**config.mk**
```make
export PLATFORM = ihp-sg13g2
export DESIGN_NAME = tty_rx_os_flat
export DESIGN_NICKNAME = d
export VERILOG_FILES = /design/src/rtl/tty_rx_os_pkg.sv /design/src/rtl/tty_rx_os_if.sv /design/src/rtl/tty_fifo.sv /design/src/rtl/tty_rx_os.sv /design/src/flat_wrapper.sv
export SDC_FILE = /design/constraint.sdc
export NUM_CORES = 1
export LEC_CHECK = 0
export ABC_AREA = 1
export BUFFER_PORTS_ARGS = -buffer_cell sg13g2_buf_2
export CAP_MARGIN = 20
export CORE_MARGIN = 30
export CORE_UTILIZATION = 55
export DETAILED_ROUTE_END_ITERATION = 12
export HOLD_SLACK_MARGIN = 0.06
export PLACE_DENSITY = 0.75
export SLEW_MARGIN = 20
export SYNTH_ARGS = -nofsm -noshare
export SYNTH_HDL_FRONTEND = slang
export SYNTH_SLANG_ARGS = --single-unit
```
**constraint.sdc**
```tcl
create_clock -name clk -period 2.3 [get_ports clk]
set_clock_uncertainty 0.1 [all_clocks]
set_input_delay 0.46 -clock clk [delete_from_list [all_inputs] [get_ports clk]]
set_output_delay 0.46 -clock clk [all_outputs]
set_load 0.03 [all_outputs]
```
**src/rtl/tty_rx_os_pkg.sv**
```systemverilog
// ---------------------------------------------------------------------------
// tty_rx_os_pkg
// Shared definitions for the oversampling serial receiver:
//   - rx_state_t    : receiver FSM state encoding
//   - DEFAULT_DIV   : clk cycles per 1/16 bit (200 MHz clk, 500 kbaud)
//   - OVERSAMPLE    : samples per bit period
//   - DEFAULT_DEPTH : receive FIFO entries
//   - SAMPLE_*      : sample indices used for the per-bit majority vote
//   - maj3()        : 2-of-3 majority helper
// ---------------------------------------------------------------------------
package tty_rx_os_pkg;

  typedef enum logic [1:0] {
    ST_IDLE  = 2'd0,
    ST_START = 2'd1,
    ST_DATA  = 2'd2,
    ST_STOP  = 2'd3
  } rx_state_t;

  localparam int DEFAULT_DIV   = 25;
  localparam int OVERSAMPLE    = 16;
  localparam int DEFAULT_DEPTH = 8;

  // The vote uses the three samples around the middle of the bit.
  localparam logic [3:0] SAMPLE_A    = 4'd7;
  localparam logic [3:0] SAMPLE_B    = 4'd8;
  localparam logic [3:0] SAMPLE_C    = 4'd9;
  localparam logic [3:0] SAMPLE_LAST = 4'(OVERSAMPLE - 1);

  function automatic logic maj3(input logic a, input logic b, input logic c);
    return (a & b) | (a & c) | (b & c);
  endfunction

endpackage

```
**src/rtl/tty_rx_os_if.sv**
```systemverilog
// ---------------------------------------------------------------------------
// tty_rx_os_if
// Consumer-side bus of the receiver.
//   valid     : consumer requests one byte
//   ready     : one-cycle pulse, data holds the popped byte
//   data      : FIFO head byte (registered)
//   count     : bytes currently held
//   frame_err : one-cycle pulse, stop bit sampled low
//   brk       : one-cycle pulse, framing error with all data bits zero
//   overrun   : one-cycle pulse, good byte dropped because FIFO was full
// master = consumer, slave = receiver.
// ---------------------------------------------------------------------------
interface tty_rx_os_if #(
  parameter int DEPTH = 8
);
  localparam int CW = $clog2(DEPTH) + 1;

  logic          valid;
  logic          ready;
  logic [7:0]    data;
  logic [CW-1:0] count;
  logic          frame_err;
  logic          brk;
  logic          overrun;

  modport master (
    output valid,
    input  ready, data, count, frame_err, brk, overrun
  );

  modport slave (
    input  valid,
    output ready, data, count, frame_err, brk, overrun
  );
endinterface

```
**src/rtl/tty_fifo.sv**
```systemverilog
// ---------------------------------------------------------------------------
// tty_fifo
// Synchronous FIFO with registered read port, usable by both the receiver
// and a buffered transmitter.
//   clk, rst  : clock, synchronous active-high reset
//   push      : write push_data (ignored when full unless popping same cycle)
//   push_data : byte to store
//   pop       : read head into pop_data (ignored when empty)
//   pop_data  : last popped word, held until the next pop
//   count     : entries currently held (0..DEPTH)
//   full/empty: occupancy flags
// ---------------------------------------------------------------------------
module tty_fifo #(
  parameter int DEPTH = 8,
  parameter int WIDTH = 8
) (
  input  logic                   clk,
  input  logic                   rst,
  input  logic                   push,
  input  logic [WIDTH-1:0]       push_data,
  input  logic                   pop,
  output logic [WIDTH-1:0]       pop_data,
  output logic [$clog2(DEPTH):0] count,
  output logic                   full,
  output logic                   empty
);
  localparam int AW = $clog2(DEPTH);
  localparam logic [AW:0] FULL_COUNT = (AW + 1)'(DEPTH);

  logic [WIDTH-1:0] mem [DEPTH];
  logic [AW-1:0]    wr_ptr_reg;
  logic [AW-1:0]    rd_ptr_reg;
  logic [AW:0]      count_reg;
  logic [WIDTH-1:0] pop_data_reg;
  logic             do_push;
  logic             do_pop;

  assign empty = (count_reg == '0);
  assign full  = (count_reg == FULL_COUNT);

  // A pop in the same cycle frees the slot, so a push into a full FIFO
  // still succeeds. The read sees the old word because the write is
  // non-blocking.
  assign do_pop  = pop && !empty;
  assign do_push = push && (!full || do_pop);

  // Storage without reset so it maps onto block RAM.
  always_ff @(posedge clk) begin
    if (do_push) begin
      mem[wr_ptr_reg] <= push_data;
    end
  end

  always_ff @(posedge clk) begin
    if (rst) begin
      wr_ptr_reg   <= '0;
      rd_ptr_reg   <= '0;
      count_reg    <= '0;
      pop_data_reg <= '0;
    end else begin
      if (do_push) begin
        wr_ptr_reg <= wr_ptr_reg + 1'b1;
      end
      if (do_pop) begin
        rd_ptr_reg   <= rd_ptr_reg + 1'b1;
        pop_data_reg <= mem[rd_ptr_reg];
      end
      unique case ({do_push, do_pop})
        2'b10:   count_reg <= count_reg + 1'b1;
        2'b01:   count_reg <= count_reg - 1'b1;
        default: count_reg <= count_reg;
      endcase
    end
  end

  assign pop_data = pop_data_reg;
  assign count    = count_reg;

endmodule

```
**src/rtl/tty_rx_os.sv**
```systemverilog
// ---------------------------------------------------------------------------
// tty_rx_os
// 8N1 serial receiver with 16x oversampling, majority-vote bit decisions
// and a receive FIFO.
//   clk : sole clock
//   rst : synchronous active-high reset
//   rx  : asynchronous serial line, idle high, LSB first
//   bus : consumer bus (valid/ready/data/count/frame_err/brk/overrun)
// Parameters:
//   DIV   : clk cycles per 1/16 bit (2..65535)
//   DEPTH : receive FIFO entries (power of two, 2..64)
// ---------------------------------------------------------------------------
module tty_rx_os
  import tty_rx_os_pkg::*;
#(
  parameter int DIV   = DEFAULT_DIV,
  parameter int DEPTH = DEFAULT_DEPTH
) (
  input  logic       clk,
  input  logic       rst,
  input  logic       rx,
  tty_rx_os_if.slave bus
);
  localparam int CW = $clog2(DEPTH) + 1;
  localparam logic [15:0] TICK_RELOAD = 16'(DIV - 1);

  // -------------------------------------------------------------------------
  // Input synchronizer; both flops idle high so reset never looks like a
  // start bit. rs_prev_reg only exists for falling-edge detection.
  // -------------------------------------------------------------------------
  logic sync1_reg;
  logic sync2_reg;
  logic rs_prev_reg;
  logic rs;
  logic fall;

  always_ff @(posedge clk) begin
    if (rst) begin
      sync1_reg   <= 1'b1;
      sync2_reg   <= 1'b1;
      rs_prev_reg <= 1'b1;
    end else begin
      sync1_reg   <= rx;
      sync2_reg   <= sync1_reg;
      rs_prev_reg <= sync2_reg;
    end
  end

  assign rs   = sync2_reg;
  assign fall = rs_prev_reg && !rs;

  // -------------------------------------------------------------------------
  // Receiver state
  // -------------------------------------------------------------------------
  rx_state_t   state_reg,      state_next;
  logic [15:0] tick_cnt_reg,   tick_cnt_next;
  logic [3:0]  sample_cnt_reg, sample_cnt_next;
  logic        s7_reg,         s7_next;
  logic        s8_reg,         s8_next;
  logic [7:0]  shift_reg,      shift_next;
  logic [2:0]  bit_idx_reg,    bit_idx_next;
  logic        frame_err_reg,  frame_err_next;
  logic        brk_reg,        brk_next;
  logic        overrun_reg,    overrun_next;
  logic        ready_reg;

  logic        tick;
  logic        mid;
  logic        wrap;
  logic        vote;
  logic        push_req;

  // FIFO handshake
  logic          fifo_push;
  logic          fifo_pop;
  logic [7:0]    fifo_pop_data;
  logic [CW-1:0] fifo_count;
  logic          fifo_full;
  logic          fifo_empty;

  assign tick = (state_reg != ST_IDLE) && (tick_cnt_reg == '0);
  // mid: third vote sample; wrap: last sample of the bit period.
  assign mid  = tick && (sample_cnt_reg == SAMPLE_C);
  assign wrap = tick && (sample_cnt_reg == SAMPLE_LAST);
  // Samples 7 and 8 are registered; sample 9 is the live rs value.
  assign vote = maj3(s7_reg, s8_reg, rs);

  always_ff @(posedge clk) begin
    if (rst) begin
      state_reg      <= ST_IDLE;
      tick_cnt_reg   <= '0;
      sample_cnt_reg <= '0;
      s7_reg         <= 1'b0;
      s8_reg         <= 1'b0;
      shift_reg      <= '0;
      bit_idx_reg    <= '0;
      frame_err_reg  <= 1'b0;
      brk_reg        <= 1'b0;
      overrun_reg    <= 1'b0;
      ready_reg      <= 1'b0;
    end else begin
      state_reg      <= state_next;
      tick_cnt_reg   <= tick_cnt_next;
      sample_cnt_reg <= sample_cnt_next;
      s7_reg         <= s7_next;
      s8_reg         <= s8_next;
      shift_reg      <= shift_next;
      bit_idx_reg    <= bit_idx_next;
      frame_err_reg  <= frame_err_next;
      brk_reg        <= brk_next;
      overrun_reg    <= overrun_next;
      ready_reg      <= fifo_pop;
    end
  end

  always_comb begin
    state_next      = state_reg;
    tick_cnt_next   = tick_cnt_reg;
    sample_cnt_next = sample_cnt_reg;
    s7_next         = s7_reg;
    s8_next         = s8_reg;
    shift_next      = shift_reg;
    bit_idx_next    = bit_idx_reg;
    push_req        = 1'b0;
    frame_err_next  = 1'b0;
    brk_next        = 1'b0;

    if (state_reg == ST_IDLE) begin
      // Timing restarts from the detected edge so samples stay centred.
      if (fall) begin
        state_next      = ST_START;
        tick_cnt_next   = TICK_RELOAD;
        sample_cnt_next = '0;
      end
    end else begin
      if (tick) begin
        tick_cnt_next   = TICK_RELOAD;
        sample_cnt_next = sample_cnt_reg + 4'd1;
      end else begin
        tick_cnt_next   = tick_cnt_reg - 16'd1;
      end
      if (tick && (sample_cnt_reg == SAMPLE_A)) begin
        s7_next = rs;
      end
      if (tick && (sample_cnt_reg == SAMPLE_B)) begin
        s8_next = rs;
      end

      unique case (state_reg)
        ST_START: begin
          // A start bit that votes high was only a glitch.
          if (mid && vote) begin
            state_next = ST_IDLE;
          end else if (wrap) begin
            state_next   = ST_DATA;
            bit_idx_next = '0;
          end
        end
        ST_DATA: begin
          if (mid) begin
            shift_next = {vote, shift_reg[7:1]};
          end
          if (wrap) begin
            if (bit_idx_reg == 3'd7) begin
              state_next = ST_STOP;
            end else begin
              bit_idx_next = bit_idx_reg + 3'd1;
            end
          end
        end
        ST_STOP: begin
          // Decide mid-bit and leave immediately so a start bit that
          // follows the stop bit directly is still caught.
          if (mid) begin
            state_next = ST_IDLE;
            if (vote) begin
              push_req = 1'b1;
            end else begin
              frame_err_next = 1'b1;
              brk_next       = (shift_reg == 8'h00);
            end
          end
        end
        default: begin
          state_next = ST_IDLE;
        end
      endcase
    end
  end

  // -------------------------------------------------------------------------
  // FIFO side. A pop is skipped while ready is high, which limits pops to
  // one every two cycles and keeps each ready pulse to a single cycle.
  // -------------------------------------------------------------------------
  assign fifo_pop     = bus.valid && !fifo_empty && !ready_reg;
  assign fifo_push    = push_req && (!fifo_full || fifo_pop);
  assign overrun_next = push_req && fifo_full && !fifo_pop;

  tty_fifo #(
    .DEPTH (DEPTH),
    .WIDTH (8)
  ) u_fifo (
    .clk       (clk),
    .rst       (rst),
    .push      (fifo_push),
    .push_data (shift_reg),
    .pop       (fifo_pop),
    .pop_data  (fifo_pop_data),
    .count     (fifo_count),
    .full      (fifo_full),
    .empty     (fifo_empty)
  );

  assign bus.ready     = ready_reg;
  assign bus.data      = fifo_pop_data;
  assign bus.count     = fifo_count;
  assign bus.frame_err = frame_err_reg;
  assign bus.brk       = brk_reg;
  assign bus.overrun   = overrun_reg;

endmodule

```
**src/flat_wrapper.sv**
```systemverilog
// flat-port wrapper written by rule: the top's interface ports become plain ports
module tty_rx_os_flat import tty_rx_os_pkg::*;
#(
  parameter int DIV   = DEFAULT_DIV,
  parameter int DEPTH = DEFAULT_DEPTH
)
  (clk, rst, rx, bus_valid, bus_ready, bus_data, bus_count, bus_frame_err, bus_brk, bus_overrun);
  tty_rx_os_if #(.DEPTH(DEPTH)) bus_i ();
  input  logic clk;
  input  logic rst;
  input  logic rx;
  input wire logic [$bits(bus_i.valid)-1:0] bus_valid;
  output wire logic [$bits(bus_i.ready)-1:0] bus_ready;
  output wire logic [$bits(bus_i.data)-1:0] bus_data;
  output wire logic [$bits(bus_i.count)-1:0] bus_count;
  output wire logic [$bits(bus_i.frame_err)-1:0] bus_frame_err;
  output wire logic [$bits(bus_i.brk)-1:0] bus_brk;
  output wire logic [$bits(bus_i.overrun)-1:0] bus_overrun;
  assign bus_i.valid = bus_valid;
  assign bus_ready = bus_i.ready;
  assign bus_data = bus_i.data;
  assign bus_count = bus_i.count;
  assign bus_frame_err = bus_i.frame_err;
  assign bus_brk = bus_i.brk;
  assign bus_overrun = bus_i.overrun;
  tty_rx_os #(.DIV(DIV), .DEPTH(DEPTH)) u_core (.clk(clk), .rst(rst), .rx(rx), .bus(bus_i));
endmodule
```
**ihp-sg13g2_excerpts/config.mk**
```make
# Excerpt of ihp-sg13g2/config.mk
# A value set with ?= is a default, which the design's own settings replace.
export DONT_USE_CELLS += \
sg13g2_lgcp_1 \
sg13g2_sighold \
sg13g2_slgcp_1 \
sg13g2_dfrbp_2
export IO_PLACER_V ?= Metal2
export IO_PLACER_H ?= Metal3
export CORE_MARGIN ?= 17.5
export PLACE_DENSITY ?= 0.65
export MIN_ROUTING_LAYER    ?= Metal2
export MAX_ROUTING_LAYER    ?= Metal5
```
**ihp-sg13g2_excerpts/tech.lef**
```lef
# Excerpt of ihp-sg13g2/lef/sg13g2_tech.lef
LAYER Metal2
  TYPE ROUTING ;
  DIRECTION VERTICAL ;
  PITCH 0.48 ;
  WIDTH 0.20 ;
END Metal2
LAYER Metal3
  TYPE ROUTING ;
  DIRECTION HORIZONTAL ;
  PITCH 0.42 ;
  WIDTH 0.20 ;
END Metal3
LAYER Metal4
  TYPE ROUTING ;
  DIRECTION VERTICAL ;
  PITCH 0.48 ;
  WIDTH 0.20 ;
END Metal4
LAYER Metal5
  TYPE ROUTING ;
  DIRECTION HORIZONTAL ;
  PITCH 0.42 ;
  WIDTH 0.20 ;
END Metal5
# Excerpt of ihp-sg13g2/lef/sg13g2_stdcell.lef
SITE CoreSite
  CLASS CORE ;
  SIZE 0.48 BY 3.78 ;
END CoreSite
```
**ihp-sg13g2_excerpts/setRC.tcl**
```tcl
# Excerpt of ihp-sg13g2/setRC.tcl
# kohm/um and pF/um, for estimates until the routed wires are extracted.
set_layer_rc -layer Metal2 -resistance 2.53519E-03 -capacitance 1.69121E-04
set_layer_rc -layer Metal3 -resistance 1.54329E-03 -capacitance 1.82832E-04
set_layer_rc -layer Metal4 -resistance 6.31424E-04 -capacitance 1.66454E-04
set_layer_rc -layer Metal5 -resistance 6.84051E-04 -capacitance 8.57431E-05
set_wire_rc -signal -resistance 2.07259E-03 -capacitance 1.73072E-04
set_wire_rc -clock -resistance 2.48603E-03 -capacitance 1.44812E-04
```
**ihp-sg13g2_excerpts/cells.lib**
```liberty
/* An excerpt, not the whole library; the values are those that the flow read. It holds, for a
   selection of cell families, the type with the most instances after synthesis (run 1). It also
   covers part of the worst setup path after layout (run 1). Some of that path's arcs have their
   delay table, with only the index points near the path's slews and loads. The other tables are
   samples, cut to their first index points. Everything else is left out. */
/* ihp-sg13g2/lib/sg13g2_stdcell_typ_1p20V_25C.lib */
library (sg13g2_stdcell_typ_1p20V_25C) {
  delay_model : table_lookup;
  capacitive_load_unit (1,pf);
  leakage_power_unit : "1pW";
  time_unit : "1ns";
  voltage_unit : "1V";
  input_threshold_pct_fall : 50;
  input_threshold_pct_rise : 50;
  nom_temperature : 25;
  nom_voltage : 1.2;
  output_threshold_pct_fall : 50;
  output_threshold_pct_rise : 50;
  slew_lower_threshold_pct_fall : 20;
  slew_lower_threshold_pct_rise : 20;
  slew_upper_threshold_pct_fall : 80;
  slew_upper_threshold_pct_rise : 80;
  operating_conditions (sg13g2_stdcell_typ_1p20V_25C) {
    process : 1;
    temperature : 25;
    voltage : 1.2;
  }
  lu_table_template (TIMING_DELAY_7x7ds1) {
    variable_1 : input_net_transition;
    variable_2 : total_output_net_capacitance;
  }
  power_lut_template (passive_POWER_7x1ds1) {
    variable_1 : input_transition_time;
  }
  cell (sg13g2_buf_2) {
    area : 9.072;
    pin (X) {
      direction : "output";
      function : "A";
      timing () {
        related_pin : "A";
        timing_sense : positive_unate;
        timing_type : combinational;
        cell_fall (TIMING_DELAY_7x7ds1) {
          index_1 ("0.0186, 0.0966, 0.174");
          index_2 ("0.001, 0.0468, 0.078");
          values ( \
            "0.0610477, 0.122568, 0.157706", \
            "0.0973287, 0.160149, 0.195372", \
            "0.121182, 0.185907, 0.221283" \
          );
        }
      }
    }
    pin (A) {
      direction : "input";
      capacitance : 0.00261926;
    }
  }
  cell (sg13g2_dfrbpq_1) {
    area : 48.9888;
    cell_leakage_power : 510.516;
    pin (Q) {
      direction : "output";
      function : "IQ";
    }
    pin (CLK) {
      direction : "input";
      capacitance : 0.00276968;
      internal_power () {
        rise_power (passive_POWER_7x1ds1) {
          index_1 ("0.0186, 0.0966, 0.174");
          values ( \
            "0.0110468, 0.0106605, 0.0106869" \
          );
        }
      }
    }
    pin (D) {
      direction : "input";
      capacitance : 0.00141962;
    }
    pin (RESET_B) {
      direction : "input";
      capacitance : 0.00508666;
    }
    ff (IQ,IQN) {
      clear : "RESET_B'";
      clocked_on : "CLK";
      next_state : "D";
    }
  }
  cell (sg13g2_inv_1) {
    area : 5.4432;
    pin (Y) {
      direction : "output";
      function : "!(A)";
      timing () {
        related_pin : "A";
        timing_sense : negative_unate;
        timing_type : combinational;
        cell_rise (TIMING_DELAY_7x7ds1) {
          index_1 ("0.0186, 0.0966, 0.174");
          index_2 ("0.001, 0.0234");
          values ( \
            "0.0205647, 0.0848969", \
            "0.0398334, 0.127379", \
            "0.0494593, 0.16103" \
          );
        }
      }
    }
    pin (A) {
      direction : "input";
      capacitance : 0.00286745;
    }
  }
  cell (sg13g2_nand2_1) {
    area : 7.2576;
    cell_leakage_power : 81.2456;
    pin (Y) {
      direction : "output";
      function : "!(A*B)";
    }
    pin (A) {
      direction : "input";
      capacitance : 0.00288593;
    }
    pin (B) {
      direction : "input";
      capacitance : 0.00297812;
    }
  }
  cell (sg13g2_nand3_1) {
    area : 9.072;
    pin (Y) {
      direction : "output";
      function : "!(A*B*C)";
      timing () {
        related_pin : "B";
        timing_sense : negative_unate;
        timing_type : combinational;
        cell_fall (TIMING_DELAY_7x7ds1) {
          index_1 ("0.0186, 0.0966, 0.174");
          index_2 ("0.001, 0.0234, 0.039");
          values ( \
            "0.0533148, 0.188643, 0.281644", \
            "0.0793009, 0.223065, 0.316535", \
            "0.0964369, 0.254611, 0.349713" \
          );
        }
      }
    }
    pin (A) {
      direction : "input";
      capacitance : 0.00287977;
    }
    pin (B) {
      direction : "input";
      capacitance : 0.00300949;
    }
    pin (C) {
      direction : "input";
      capacitance : 0.00297917;
    }
  }
  cell (sg13g2_nor3_2) {
    area : 16.3296;
    pin (Y) {
      direction : "output";
      function : "!(A+B+C)";
      timing () {
        related_pin : "B";
        timing_sense : negative_unate;
        timing_type : combinational;
        cell_rise (TIMING_DELAY_7x7ds1) {
          index_1 ("0.0966, 0.174, 0.3294");
          index_2 ("0.001, 0.0468");
          values ( \
            "0.0892436, 0.298488", \
            "0.103805, 0.324675", \
            "0.121817, 0.374676" \
          );
        }
      }
    }
    pin (A) {
      direction : "input";
      capacitance : 0.00575969;
    }
    pin (B) {
      direction : "input";
      capacitance : 0.0057518;
    }
    pin (C) {
      direction : "input";
      capacitance : 0.00557185;
    }
  }
  cell (sg13g2_o21ai_1) {
    area : 9.072;
    cell_leakage_power : 126.64;
    pin (Y) {
      direction : "output";
      function : "!((A1+A2)*B1)";
    }
    pin (A1) {
      direction : "input";
      capacitance : 0.00337155;
    }
    pin (A2) {
      direction : "input";
      capacitance : 0.0033406;
    }
    pin (B1) {
      direction : "input";
      capacitance : 0.00320963;
    }
  }
}
```
# [Use of the excerpt's cells after synthesis (run 1)]
[synth_cell_usage] cell_type="dfrbpq_1" n=124 area_um2=6074.6
[synth_cell_usage] cell_type="nand2_1" n=123 area_um2=892.7
[synth_cell_usage] cell_type="o21ai_1" n=95 area_um2=861.8
[synth_cell_usage] cell_type="inv_1" n=56 area_um2=304.8
[synth_cell_usage] cell_type="nand3_1" n=47 area_um2=426.4
[synth_cell_usage] cell_type="buf_2" n=5 area_um2=45.4
[synth_cell_usage] cell_type="nor3_2" n=4 area_um2=65.3
[synth_cell_usage] cell_type="other types (20)" n=225 area_um2=2061.0
[synth_cell_usage] cell_type="all cells" n=679 area_um2=10732.0

# [Worst setup path after layout (run 1), arc by arc]
# With extracted wires. A load is pins plus wire; the timer also models wire resistance, so a delay can differ from the table's value at that load.
[layout_launch] kind="reg2reg" launch_clk_at_ns=0.3603
[layout_path_arcs] cell_type="dfrbpq_2" arc="CLK->Q" edges="rise->fall" input_wire_delay_ns=0.0000 in_slew_ns=0.0235 fanout=3 load_cap_pF=0.0150 arc_delay_ns=0.1881
[layout_path_arcs] cell_type="nor2_2" arc="A->Y" edges="fall->rise" input_wire_delay_ns=0.0002 in_slew_ns=0.0359 fanout=3 load_cap_pF=0.0120 arc_delay_ns=0.0780
[layout_path_arcs] cell_type="nand4_1" arc="A->Y" edges="rise->fall" input_wire_delay_ns=0.0001 in_slew_ns=0.0677 fanout=2 load_cap_pF=0.0170 arc_delay_ns=0.2042
[layout_path_arcs] cell_type="nor3_2" arc="C->Y" edges="fall->rise" input_wire_delay_ns=0.0003 in_slew_ns=0.2149 fanout=2 load_cap_pF=0.0089 arc_delay_ns=0.1306
[layout_path_arcs] cell_type="nand4_1" arc="A->Y" edges="rise->fall" input_wire_delay_ns=0.0001 in_slew_ns=0.1161 fanout=2 load_cap_pF=0.0114 arc_delay_ns=0.1757
[layout_path_arcs] cell_type="nor3_2" arc="C->Y" edges="fall->rise" input_wire_delay_ns=0.0001 in_slew_ns=0.1629 fanout=2 load_cap_pF=0.0103 arc_delay_ns=0.1278
[layout_path_arcs] cell_type="nand4_1" arc="A->Y" edges="rise->fall" input_wire_delay_ns=0.0001 in_slew_ns=0.1162 fanout=2 load_cap_pF=0.0103 arc_delay_ns=0.1669
[layout_path_arcs] cell_type="nor3_2" arc="B->Y" edges="fall->rise" input_wire_delay_ns=0.0001 in_slew_ns=0.1526 fanout=2 load_cap_pF=0.0073 arc_delay_ns=0.1298
[layout_path_arcs] cell_type="nand3_1" arc="B->Y" edges="rise->fall" input_wire_delay_ns=0.0001 in_slew_ns=0.0935 fanout=2 load_cap_pF=0.0122 arc_delay_ns=0.1500
[layout_path_arcs] cell_type="nor2b_2" arc="A->Y" edges="fall->rise" input_wire_delay_ns=0.0002 in_slew_ns=0.1324 fanout=4 load_cap_pF=0.0166 arc_delay_ns=0.1112
[layout_path_arcs] cell_type="buf_2" arc="A->X" edges="rise->rise" input_wire_delay_ns=0.0001 in_slew_ns=0.0987 fanout=3 load_cap_pF=0.0173 arc_delay_ns=0.1195
[layout_path_arcs] cell_type="nand2_2" arc="A->Y" edges="rise->fall" input_wire_delay_ns=0.0002 in_slew_ns=0.0477 fanout=2 load_cap_pF=0.0109 arc_delay_ns=0.0590
[layout_path_arcs] cell_type="nor2_2" arc="A->Y" edges="fall->rise" input_wire_delay_ns=0.0001 in_slew_ns=0.0546 fanout=4 load_cap_pF=0.0234 arc_delay_ns=0.1202
[layout_path_arcs] cell_type="nand2_2" arc="A->Y" edges="rise->fall" input_wire_delay_ns=0.0002 in_slew_ns=0.1183 fanout=3 load_cap_pF=0.0237 arc_delay_ns=0.1152
[layout_path_arcs] cell_type="buf_2" arc="A->X" edges="fall->fall" input_wire_delay_ns=0.0003 in_slew_ns=0.0949 fanout=5 load_cap_pF=0.0207 arc_delay_ns=0.1233
[layout_path_arcs] cell_type="inv_1" arc="A->Y" edges="fall->rise" input_wire_delay_ns=0.0003 in_slew_ns=0.0450 fanout=1 load_cap_pF=0.0076 arc_delay_ns=0.0484
[layout_path_arcs] cell_type="nor3_1" arc="C->Y" edges="rise->fall" input_wire_delay_ns=0.0001 in_slew_ns=0.0423 fanout=1 load_cap_pF=0.0057 arc_delay_ns=0.0428
[layout_capture] arrival_time_ns=2.4538 required_time_ns=2.4326 setup_slack_ns=-0.0212

==> results of run 1 <==
## synth_stat cells, types with 2 or more instances
library cell	number	area, µm²
a21o_1	2	25.4
a21oi_1	69	626
a221oi_1	2	29.0
a22oi_1	4	43.4
buf_1	26	189
buf_2	5	45.4
buf_4	2	29.0
dfrbpq_1	124	6070
inv_1	56	305
nand2_1	123	893
nand2_2	4	43.5
nand2b_1	35	318
nand3_1	47	426
nand3b_1	5	63.5
nand4_1	10	109
nor2_1	33	240
nor2_2	3	32.7
nor2b_1	7	63.5
nor3_1	13	118
nor3_2	4	65.3
nor4_1	2	21.8
o21ai_1	95	862
xnor2_1	4	58.1
## worst max-delay path by stage
stage,start,end,slack (ps),cells after the start
CTS,u_core.tick_cnt_reg[0]$_SDFFE_PP0P_,u_core.u_fifo.count[3]$_SDFFE_PP0P_,5,17
global placement,u_core.tick_cnt_reg[0]$_SDFFE_PP0P_,u_core.u_fifo.mem[4][7]$_DFFE_PP_,80,13
finish,u_core.tick_cnt_reg[1]$_SDFFE_PP0P_,u_core.u_fifo.wr_ptr_reg[2]$_SDFFE_PP0P_,-20,16
floorplan,u_core.tick_cnt_reg[0]$_SDFFE_PP0P_,u_core.u_fifo.mem[7][2]$_DFFE_PP_,90,15
detailed placement,u_core.tick_cnt_reg[0]$_SDFFE_PP0P_,u_core.u_fifo.mem[4][3]$_DFFE_PP_,-50,13
global route,u_core.tick_cnt_reg[0]$_SDFFE_PP0P_,u_core.u_fifo.mem[2][3]$_DFFE_PP_,-200,15
## power by group
group          total, W  switching, W  internal, W
Combinational  0.000805      0.000527     0.000278
Sequential      0.00313     0.0000584      0.00307
Clock           0.00287      0.000806      0.00206
Total           0.00680       0.00139      0.00541
## cells by family (layout without fill, tap and decap cells)
logic type / count (synthesis) / after routing
flops: 124 / 124
xor+xnor: 4 / 4
other cells: 1 / 124
simple gates: 288 / 288
buf+inv: 90 / 216
compound gates: 172 / 172
## through the flow
| step | instances | TNS (ps) | setup WS [ps] | utilization [%] | instance area (µm²) |
|---|---|---|---|---|---|
| global route | 928 | -9940 | -199 | 73.2 | 13900 |
| detailed placement | 848 | -200 | -45.7 | 63.1 | 12000 |
| global placement | 848 | 0 | 81.8 | 63.1 | 12000 |
| floorplan | 802 | 0 | 93.3 | - | 11600 |
| finish | 928 | -183 | -21.2 | 73.2 | 13900 |
| CTS | 908 | 0 | 5.27 | 71.5 | 13500 |
## per-layer routing
metal,routed length (µm),share of wire [%],up-vias
Metal3,8790,42,200
Metal2,11200,53,2375
Metal5,19,0.090,-
Metal1,-,-,2749
Metal4,1150,5.4,2
## critical path, delay by kind of cell, from the launching register on
family                 cells  cell delay (ps)
flip-flops                 1              190
AND/OR/NAND/NOR           13             1620
buffers and inverters      3              290
## what timing repair did
item                                    CTS  global route
resized for setup                         1            44
endpoints found under the setup margin   12            74
setup buffers                             7            21
pin swaps                                 5            12
## cell type report
type,count,share of cell area [%]
flip-flops and latches,124,43.8
multi-input cells,464,29.7
clock inverters,4,0.157
clock buffers,49,10.8
tie cells,124,6.49
repair buffers,107,6.76
inverters,56,2.20
==> impl_results.md, run 1 <==
* Fmax at 431 MHz
* Worst slew pin tran at 410 ps
* Worst r2r src: u_core.tick_cnt_reg[1]$_SDFFE_PP0P_
* Leakage at roughly 410 nW
* Total CTS buffers at 49
* Crit path required time at between 2000 and 2500 ps
* Main flop type after synthesis: dfrbpq_1
* Horiz. Die Dim at between 150 and 200 µm
* CP max stage cell: nand4_1
* Yosys reg bits at ~120
* Grt ovf at 0
* H-tree depth at 5
* Metal4 Track Usage GR at less than 1%
* RSZ-0062 raised after global routing: yes
* CP Cell Sequence: nor2_2, nand4_1, nor3_2, nand4_1, nor3_2, nand4_1, nor3_2, nand3_1, nor2b_2, buf_2, nand2_2, nor2_2, nand2_2, buf_2, inv_1, nor3_1
* N_taps at 0
* Wire per inst at around 23 µm
* Cells after Synth at slightly below 700
* Worst vdd ir at roughly 7800 µV
* Number of DRC markers in iteration 0 at about 330
* Max Transition Viols Final at 0
* Crit start category: flop
* R2R Setup Slk at -20 ps
* Height of the die at between 150 and 200 µm
* Worst R2R Path Depth at 16
* Gr busiest metal: Metal2
* Routed Antenna Nets at 0
* CP max FO at 5
* HP Start: u_core.sync1_reg$_SDFF_PP1_
* Fin crit share at 101%
* Final WS setup at -21.2 ps
* Std-Cell Core Area at between 15000 and 20000 µm²
* Detailed Route WL at about 21 mm
* Vias in the first global route at 4990
* Ant diodes at 0
* DR pass1 iterations at 5
* Root buf cell: buf_8
* First-pass GRT wire length at around 32 mm
* Setup-failing EPs final at 13
* Latest clock arrival within the worst-skew pair at ~360 ps
* Starting Density at between 50% and 60%
* Tot Pwr at about 0.0068 W
* Post-synthesis mux area share at 0%
* Fraction of layout cells with a size suffix above 1 at about an eighth
* CTS max path bufs at 3
* Max-slew headroom at between 80% and 90%
* Failing checks: max-fanout violations, negative setup slack
* Max-fanout violation count at 1
* CTS Hold Bufs at 0
* WHS Path Cells at 1
* Critical path arrival at approximately 2500 ps
* # DRC at 0
* Post-synthesis compound-gate area fraction at 14.8%
* GPL Wtd Cong at 0.514
* Power Density at between 400 and 500 nW/µm²
* XOR/XNOR share of the synthesized area at less than 1%
* Sequential element share of the synthesized area at about 57%
* Synth warnings at 1
* GR Metal2 Demand/Resource at between 10% and 20%
* TritonCTS clock tree: built
* Sink Count at 124
* Max reg flops at 64
* Vias per std cell at 5.74
* Min-Delay Endpoint: u_core.rs$_SDFF_PP1_
* Final hold slack at roughly 170 ps
* Commonest non-fill, non-tap cell in the layout: tiehi
* Worst-path clk slew at around 20 ps
* Metal3 Usage GRT at a little over a tenth
* PortBufs at 19
* Cell Area, Synth at 10700 µm²
* CP Class: reg2reg
* Via count at roughly 5300
* Status: complete, but fails checks
* Sequential Area at approximately 6100 µm²
* Main combinational cell family by area after synthesis: simple AND/OR/NAND/NOR gates
* Largest net degree at the start of global routing at 17
* Multi-input gate area at 4120 µm²
* Worst setup EP type: flop
* Layout fillers at between 800 and 900
* Nets at 930
* Final HPWL DP at around 15 mm
* Commonest cells after routing, fill and taps aside: tiehi, dfrbpq_1, nand2_1
* Syn Area/Cell at between 15 and 20 µm²
* Max Cap Viol at 0
* GRT Total Usage at a little under 7%
* Cell Rows at 36
* Worst min path class: reg2reg
* Io pins at 20
* RR Endpoint: u_core.u_fifo.wr_ptr_reg[2]$_SDFFE_PP0P_
* Library cells used by synthesis at 27
* Simple-gate share of the synthesized area at 22.5%
* Final hold violation count at 0
* Die area at roughly 40000 µm²
* Area growth from synthesis to layout at 29.2%
* Max incr delay on CP at 200 ps
* Min Tclk post-route at around 2300 ps
* Initial antenna violation count at 0
(Power assumes the default switching activity.)
==> run 2: changes to the inputs <==
--- a/config.mk
+++ b/config.mk
@@ -9,10 +9,10 @@
 export BUFFER_PORTS_ARGS = -buffer_cell sg13g2_buf_2
 export CAP_MARGIN = 20
 export CORE_MARGIN = 30
-export CORE_UTILIZATION = 55
+export CORE_UTILIZATION = 37
 export DETAILED_ROUTE_END_ITERATION = 12
 export HOLD_SLACK_MARGIN = 0.06
-export PLACE_DENSITY = 0.75
+export PLACE_DENSITY = 0.53
 export SLEW_MARGIN = 20
 export SYNTH_ARGS = -nofsm -noshare
 export SYNTH_HDL_FRONTEND = slang
==> impl_results.md, run 2 (synthesis gave the netlist of run 1 again) <==
* Status: complete, but fails checks
* Failing checks: max-fanout violations
* N_taps at 0
* Via count at approximately 5000
* CP Class: reg2reg
* Root buf cell: buf_8
* Std-Cell Core Area at 28300 µm²
* Total CTS buffers at 49
* Worst slew pin tran at 302 ps
* Detailed Route WL at approximately 20 mm
* Final Cell Area at around 14000 µm²
* Max Cap Viol at 0
* Latest clock arrival within the worst-skew pair at 370 ps
* Share of power burned in registers at around 46%
* Max reg flops at 64
* First-pass GRT wire length at ~31 mm
* Nets at a little over 900
* Number of DRC markers in iteration 0 at 160
* CTS Hold Bufs at 0
* Vias per std cell at 5.41
* Die area at 53000 µm²
* Worst vdd ir at around 5400 µV
* Setup-failing EPs final at 0
* Io pins at 20
* Multi-input gate area at about 4100 µm²
* Commonest non-fill, non-tap cell in the layout: tiehi
* Critical path arrival at 2320 ps
* Cell-internal power at ~0.0054 W
* Worst min path class: in2reg
* CP max FO at 8
* Crit start category: flop
* Initial antenna violation count at 0
* CP top delay family: simple AND/OR/NAND/NOR gates
* Max-slew headroom at 88.0%
* CP max stage cell: dfrbpq_2
* Area growth from synthesis to layout at 29.1%
* GRT Total Usage at approximately 5.1%
* GPL Wtd Cong at a little under 0.5
* Leakage at 969 nW
* H-tree depth at 5
* Height of the die at roughly 230 µm
* Power Density at roughly 490 nW/µm²
* Post-DP Area at approximately 12000 µm²
* Min Tclk post-route at approximately 2200 ps
* Psw at about 0.0014 W
* Largest net degree at the start of global routing at 17
* Sequential Area at between 6000 and 7000 µm²
* Max Transition Viols Final at 0
* Wire per inst at roughly 21 µm
* CTS max path bufs at 3
* Clock group share of total power at between 40% and 50%
* Cell Rows at 44
* CP bufs+invs at 3
* CP Cell Sequence: nor2_2, nand4_1, nor3_2, nand4_1, nor3_2, nand4_1, buf_2, nor3_2, nand3_1, buf_4, nor2b_2, nand2_2, nor2_2, nand2_2, buf_8, o21ai_1
* Horiz. Die Dim at 230 µm
* Grt ovf at 0
* TritonCTS clock tree: built
* Logic gate share of total power at 11.2%
* Worst-path clk slew at roughly 20 ps
* Final HPWL DP at ~15 mm
* Place WS at -21.1 ps
* Final WS setup at 102 ps
* Sw frac at between 20% and 30%
* Starting Density at a little under two fifths
* Worst setup EP type: flop
* # DRC at 0
* Final hold violation count at 0
* RSZ-0062 raised after global routing: yes
* PortBufs at 19
* Routed Antenna Nets at 0
* Crit path required time at between 2000 and 2500 ps
* Layout fillers at 1686
* DR pass1 iterations at 4
* Max-fanout violation count at 1
* Commonest cells after routing, fill and taps aside: tiehi, dfrbpq_1, nand2_1
* Ant diodes at 0
* Fin util at 49.0%
* Fraction of layout cells with a size suffix above 1 at ~12%
* Final hold slack at 154 ps
* Sink Count at approximately 120
* Max incr delay on CP at 190 ps
* Vias in the first global route at 4987
* Fin crit share at 95.6%
* Fmax at 455 MHz
-- run 2: metal layers --
metal / share of wire (%) / vias to the layer above / wire [µm] / global-route usage [%]
Metal1: - / 2743 / - / -
Metal2: 54 / 2196 / 10800 / 12.3
Metal3: 45 / 50 / 8840 / 8.47
Metal4: 0.99 / 6 / 196 / 0
Metal5: 0.035 / - / 7 / 0
-- run 2: power groups by stage --
stage                     logic (W)  registers, W  clock network, W
after floorplan            0.000492       0.00317                 0
after global placement     0.000727       0.00315                 0
after detailed placement   0.000732       0.00315                 0
after CTS                  0.000745       0.00313           0.00292
after global routing       0.000857       0.00314           0.00303
final                      0.000758       0.00313           0.00288
-- run 2: layout make-up --
class,count,area share [%]
Timing Repair Buffer,103,6.94
Sequential cell,124,43.9
Inverter,56,2.21
Tie cell,124,6.50
Clock buffer,49,10.9
Multi-Input combinational cell,464,29.5
Clock inverter,4,0.157
-- run 2: what timing repair did --
item / in CTS / in global routing
endpoints found under the setup margin: 7 / 62
pin swaps: 4 / 7
setup buffers: 5 / 17
cloned: 0 / 0
resized for setup: 2 / 22
-- run 2: path summary, 6_finish.rpt --
| path | from | to | slack [ps] | cells after the start |
|---|---|---|---|---|
| hold reg to reg | u_core.sync1_reg$_SDFF_PP1_ | u_core.rs$_SDFF_PP1_ | 170 | 1 |
| setup / recovery | u_core.tick_cnt_reg[1]$_SDFFE_PP0P_ | u_core.u_fifo.mem[3][3]$_DFFE_PP_ | 100 | 16 |
| hold / removal | rx | u_core.sync1_reg$_SDFF_PP1_ | 150 | 2 |
| setup reg to reg | u_core.tick_cnt_reg[1]$_SDFFE_PP0P_ | u_core.u_fifo.mem[3][3]$_DFFE_PP_ | 100 | 16 |
-- run 2: through the flow --
| step | power (W) | TNS [ps] | std cells |
|---|---|---|---|
| detailed placement | 0.00388 | -22.9 | 849 |
| CTS | 0.00679 | -11.2 | 907 |
| global placement | 0.00388 | 0 | 849 |
| global route | 0.00703 | -1390 | 924 |
| finish | 0.00677 | 0 | 924 |
| floorplan | 0.00366 | 0 | 802 |
==> run 3: changes to the inputs <==
==> constraint.sdc (replaced) <==
create_clock -name clk -period 2.3 [get_ports clk]
set_clock_uncertainty 0.1 [all_clocks]
set_input_delay 0.345 -clock clk [delete_from_list [all_inputs] [get_ports clk]]
set_output_delay 0.345 -clock clk [all_outputs]
set_load 0.03 [all_outputs]
==> impl_results.md, run 3 (synthesis gave the netlist of run 1 again) <==
* Layout fillers at about 1700
* Fmax at about 450 MHz
* Length of routed Metal4 wiring at 237 µm
* Min Tclk post-route at between 2000 and 2500 ps
* Leakage at 967 nW
* Fin util at approximately 49%
* CTS max path bufs at 3
* Worst R2R Path Depth at 16
* H-tree depth at 5
* Grt ovf at 0
* PortBufs at 19
* CP max FO at 8
* Max-slew headroom at approximately 90%
* Final HPWL DP at approximately 15 mm
* Area growth from synthesis to layout at 29.4%
* First-pass GRT wire length at about 31 mm
* Height of the die at 230 µm
* GRT Total Usage at slightly above 5%
* Critical path arrival at about 2300 ps
* Final std cells w/o fill at slightly above 900
* Worst slew pin tran at ~300 ps
* Via count at between 4000 and 5000
* Die area at about 53000 µm²
* Commonest non-fill, non-tap cell in the layout: tiehi
* Wire per inst at 21.4 µm
* HP Start: u_core.sync1_reg$_SDFF_PP1_
* Multi-input gate area at around 4100 µm²
* Latest clock arrival within the worst-skew pair at between 300 and 400 ps
* N_taps at 0
* Vias in the first global route at roughly 5000
* Max Transition Viols Final at 0
* Crit path required time at ~2400 ps
* Std-Cell Core Area at ~28000 µm²
* Max Cap Viol at 0
* Sink Count at approximately 120
* DR pass1 iterations at 4
* Metal3 WL at approximately 8.8 mm
* Failing checks: max-fanout violations
* Setup-failing EPs final at 0
* Largest net degree at the start of global routing at 17
* Detailed Route WL at ~20 mm
* RSZ-0062 raised after global routing: yes
* Starting Density at a little under two fifths
* TNS Setup at 0 ps
* Horiz. Die Dim at 230 µm
* Initial antenna violation count at 0
* Max reg flops at 64
* Fraction of layout cells with a size suffix above 1 at 12.1%
* Final hold violation count at 0
* Nets at slightly above 900
* Worst setup path start: u_core.tick_cnt_reg[1]$_SDFFE_PP0P_
* Vias per std cell at between 5 and 6
* Root buf cell: buf_8
* Total CTS buffers at 49
* Crit start category: flop
* Io pins at 20
* # placed instances at between 800 and 900
* WHS Path Cells at 1
* Number of DRC markers in iteration 0 at 180
* GPL Wtd Cong at just under 0.5
* Fin crit share at a little over nine tenths
* Cell Rows at between 40 and 50
* Status: complete, but fails checks
* Worst-path clk slew at roughly 20 ps
* Routed Antenna Nets at 0
* CP Class: reg2reg
* Worst vdd ir at roughly 4400 µV
* Sequential Area at 6080 µm²
* # DRC at 0
* Metal2 wire length at roughly 11 mm
* Final hold slack at 167 ps
* Power Density at 487 nW/µm²
* Commonest cells after routing, fill and taps aside: tiehi, dfrbpq_1, nand2_1
* Max-fanout violation count at 1
* Worst min path class: reg2reg
* Worst setup EP type: flop
* Worst r2r src: u_core.tick_cnt_reg[1]$_SDFFE_PP0P_
* TritonCTS clock tree: built
* Ant diodes at 0
-- run 3: cell count changes in the layout (fill, tap and decap cells not counted) --
cell           delta
dlygate4sd3_1     +2
-- run 3: power breakdown --
group	total (W)	internal, W	switching [W]
Sequential	0.00313	0.00307	0.0000620
Combinational	0.000758	0.000262	0.000495
Clock	0.00288	0.00206	0.000816
Total	0.00677	0.00540	0.00137
-- run 3: repair_timing --
item	in CTS	in global routing
setup buffers	5	17
pin swaps	4	7
hold buffers	2	0
setup endpoints to repair	7	62
gates resized for setup	2	22
hold endpoints to repair	3	0
-- run 3: final cells by class --
| class | instances | area share [%] |
|---|---|---|
| inverter | 56 | 2.21 |
| tie | 124 | 6.48 |
| sequential | 124 | 43.8 |
| multi-input combinational | 464 | 29.4 |
| clock buffer | 49 | 10.8 |
| timing repair buffer | 105 | 7.16 |
| clock inverter | 4 | 0.157 |
-- run 3: path summary, 6_finish.rpt --
path	endpoint	slack, ps
setup / recovery	u_core.u_fifo.mem[3][3]$_DFFE_PP_	100
hold / removal	u_core.rs$_SDFF_PP1_	170
setup reg to reg	u_core.u_fifo.mem[3][3]$_DFFE_PP_	100
hold reg to reg	u_core.rs$_SDFF_PP1_	170
-- run 3: worst max-delay path: stages, from the launching register on --
cell and delay, ps:
dfrbpq_2 190, nor2_2 70, nand4_1 150, nor3_2 110, nand4_1 160, nor3_2 130, nand4_1 120, buf_2 120
nor3_2 90, nand3_1 100, buf_4 100, nor2b_2 110, nand2_2 80, nor2_2 110, nand2_2 110, buf_8 110
o21ai_1 110
-- run 3: stage by stage --
step / setup slack [ps] / total power (W) / area (µm²)
finish: 98.7 / 0.00677 / 13900
global route: -76.5 / 0.00703 / 13900
CTS: -11.2 / 0.00680 / 13600
detailed placement: -21.1 / 0.00388 / 12000
global placement: 56.2 / 0.00388 / 12000
floorplan: 93.3 / 0.00366 / 11600
-- run 3: layer usage --
metal   share of wire [%]  GRT usage (%)  vias up
Metal1                  -              -     2748
Metal2                 54           12.3     2188
Metal3                 45           8.47       58
Metal4                1.2              0        4
Metal5              0.035              0        -
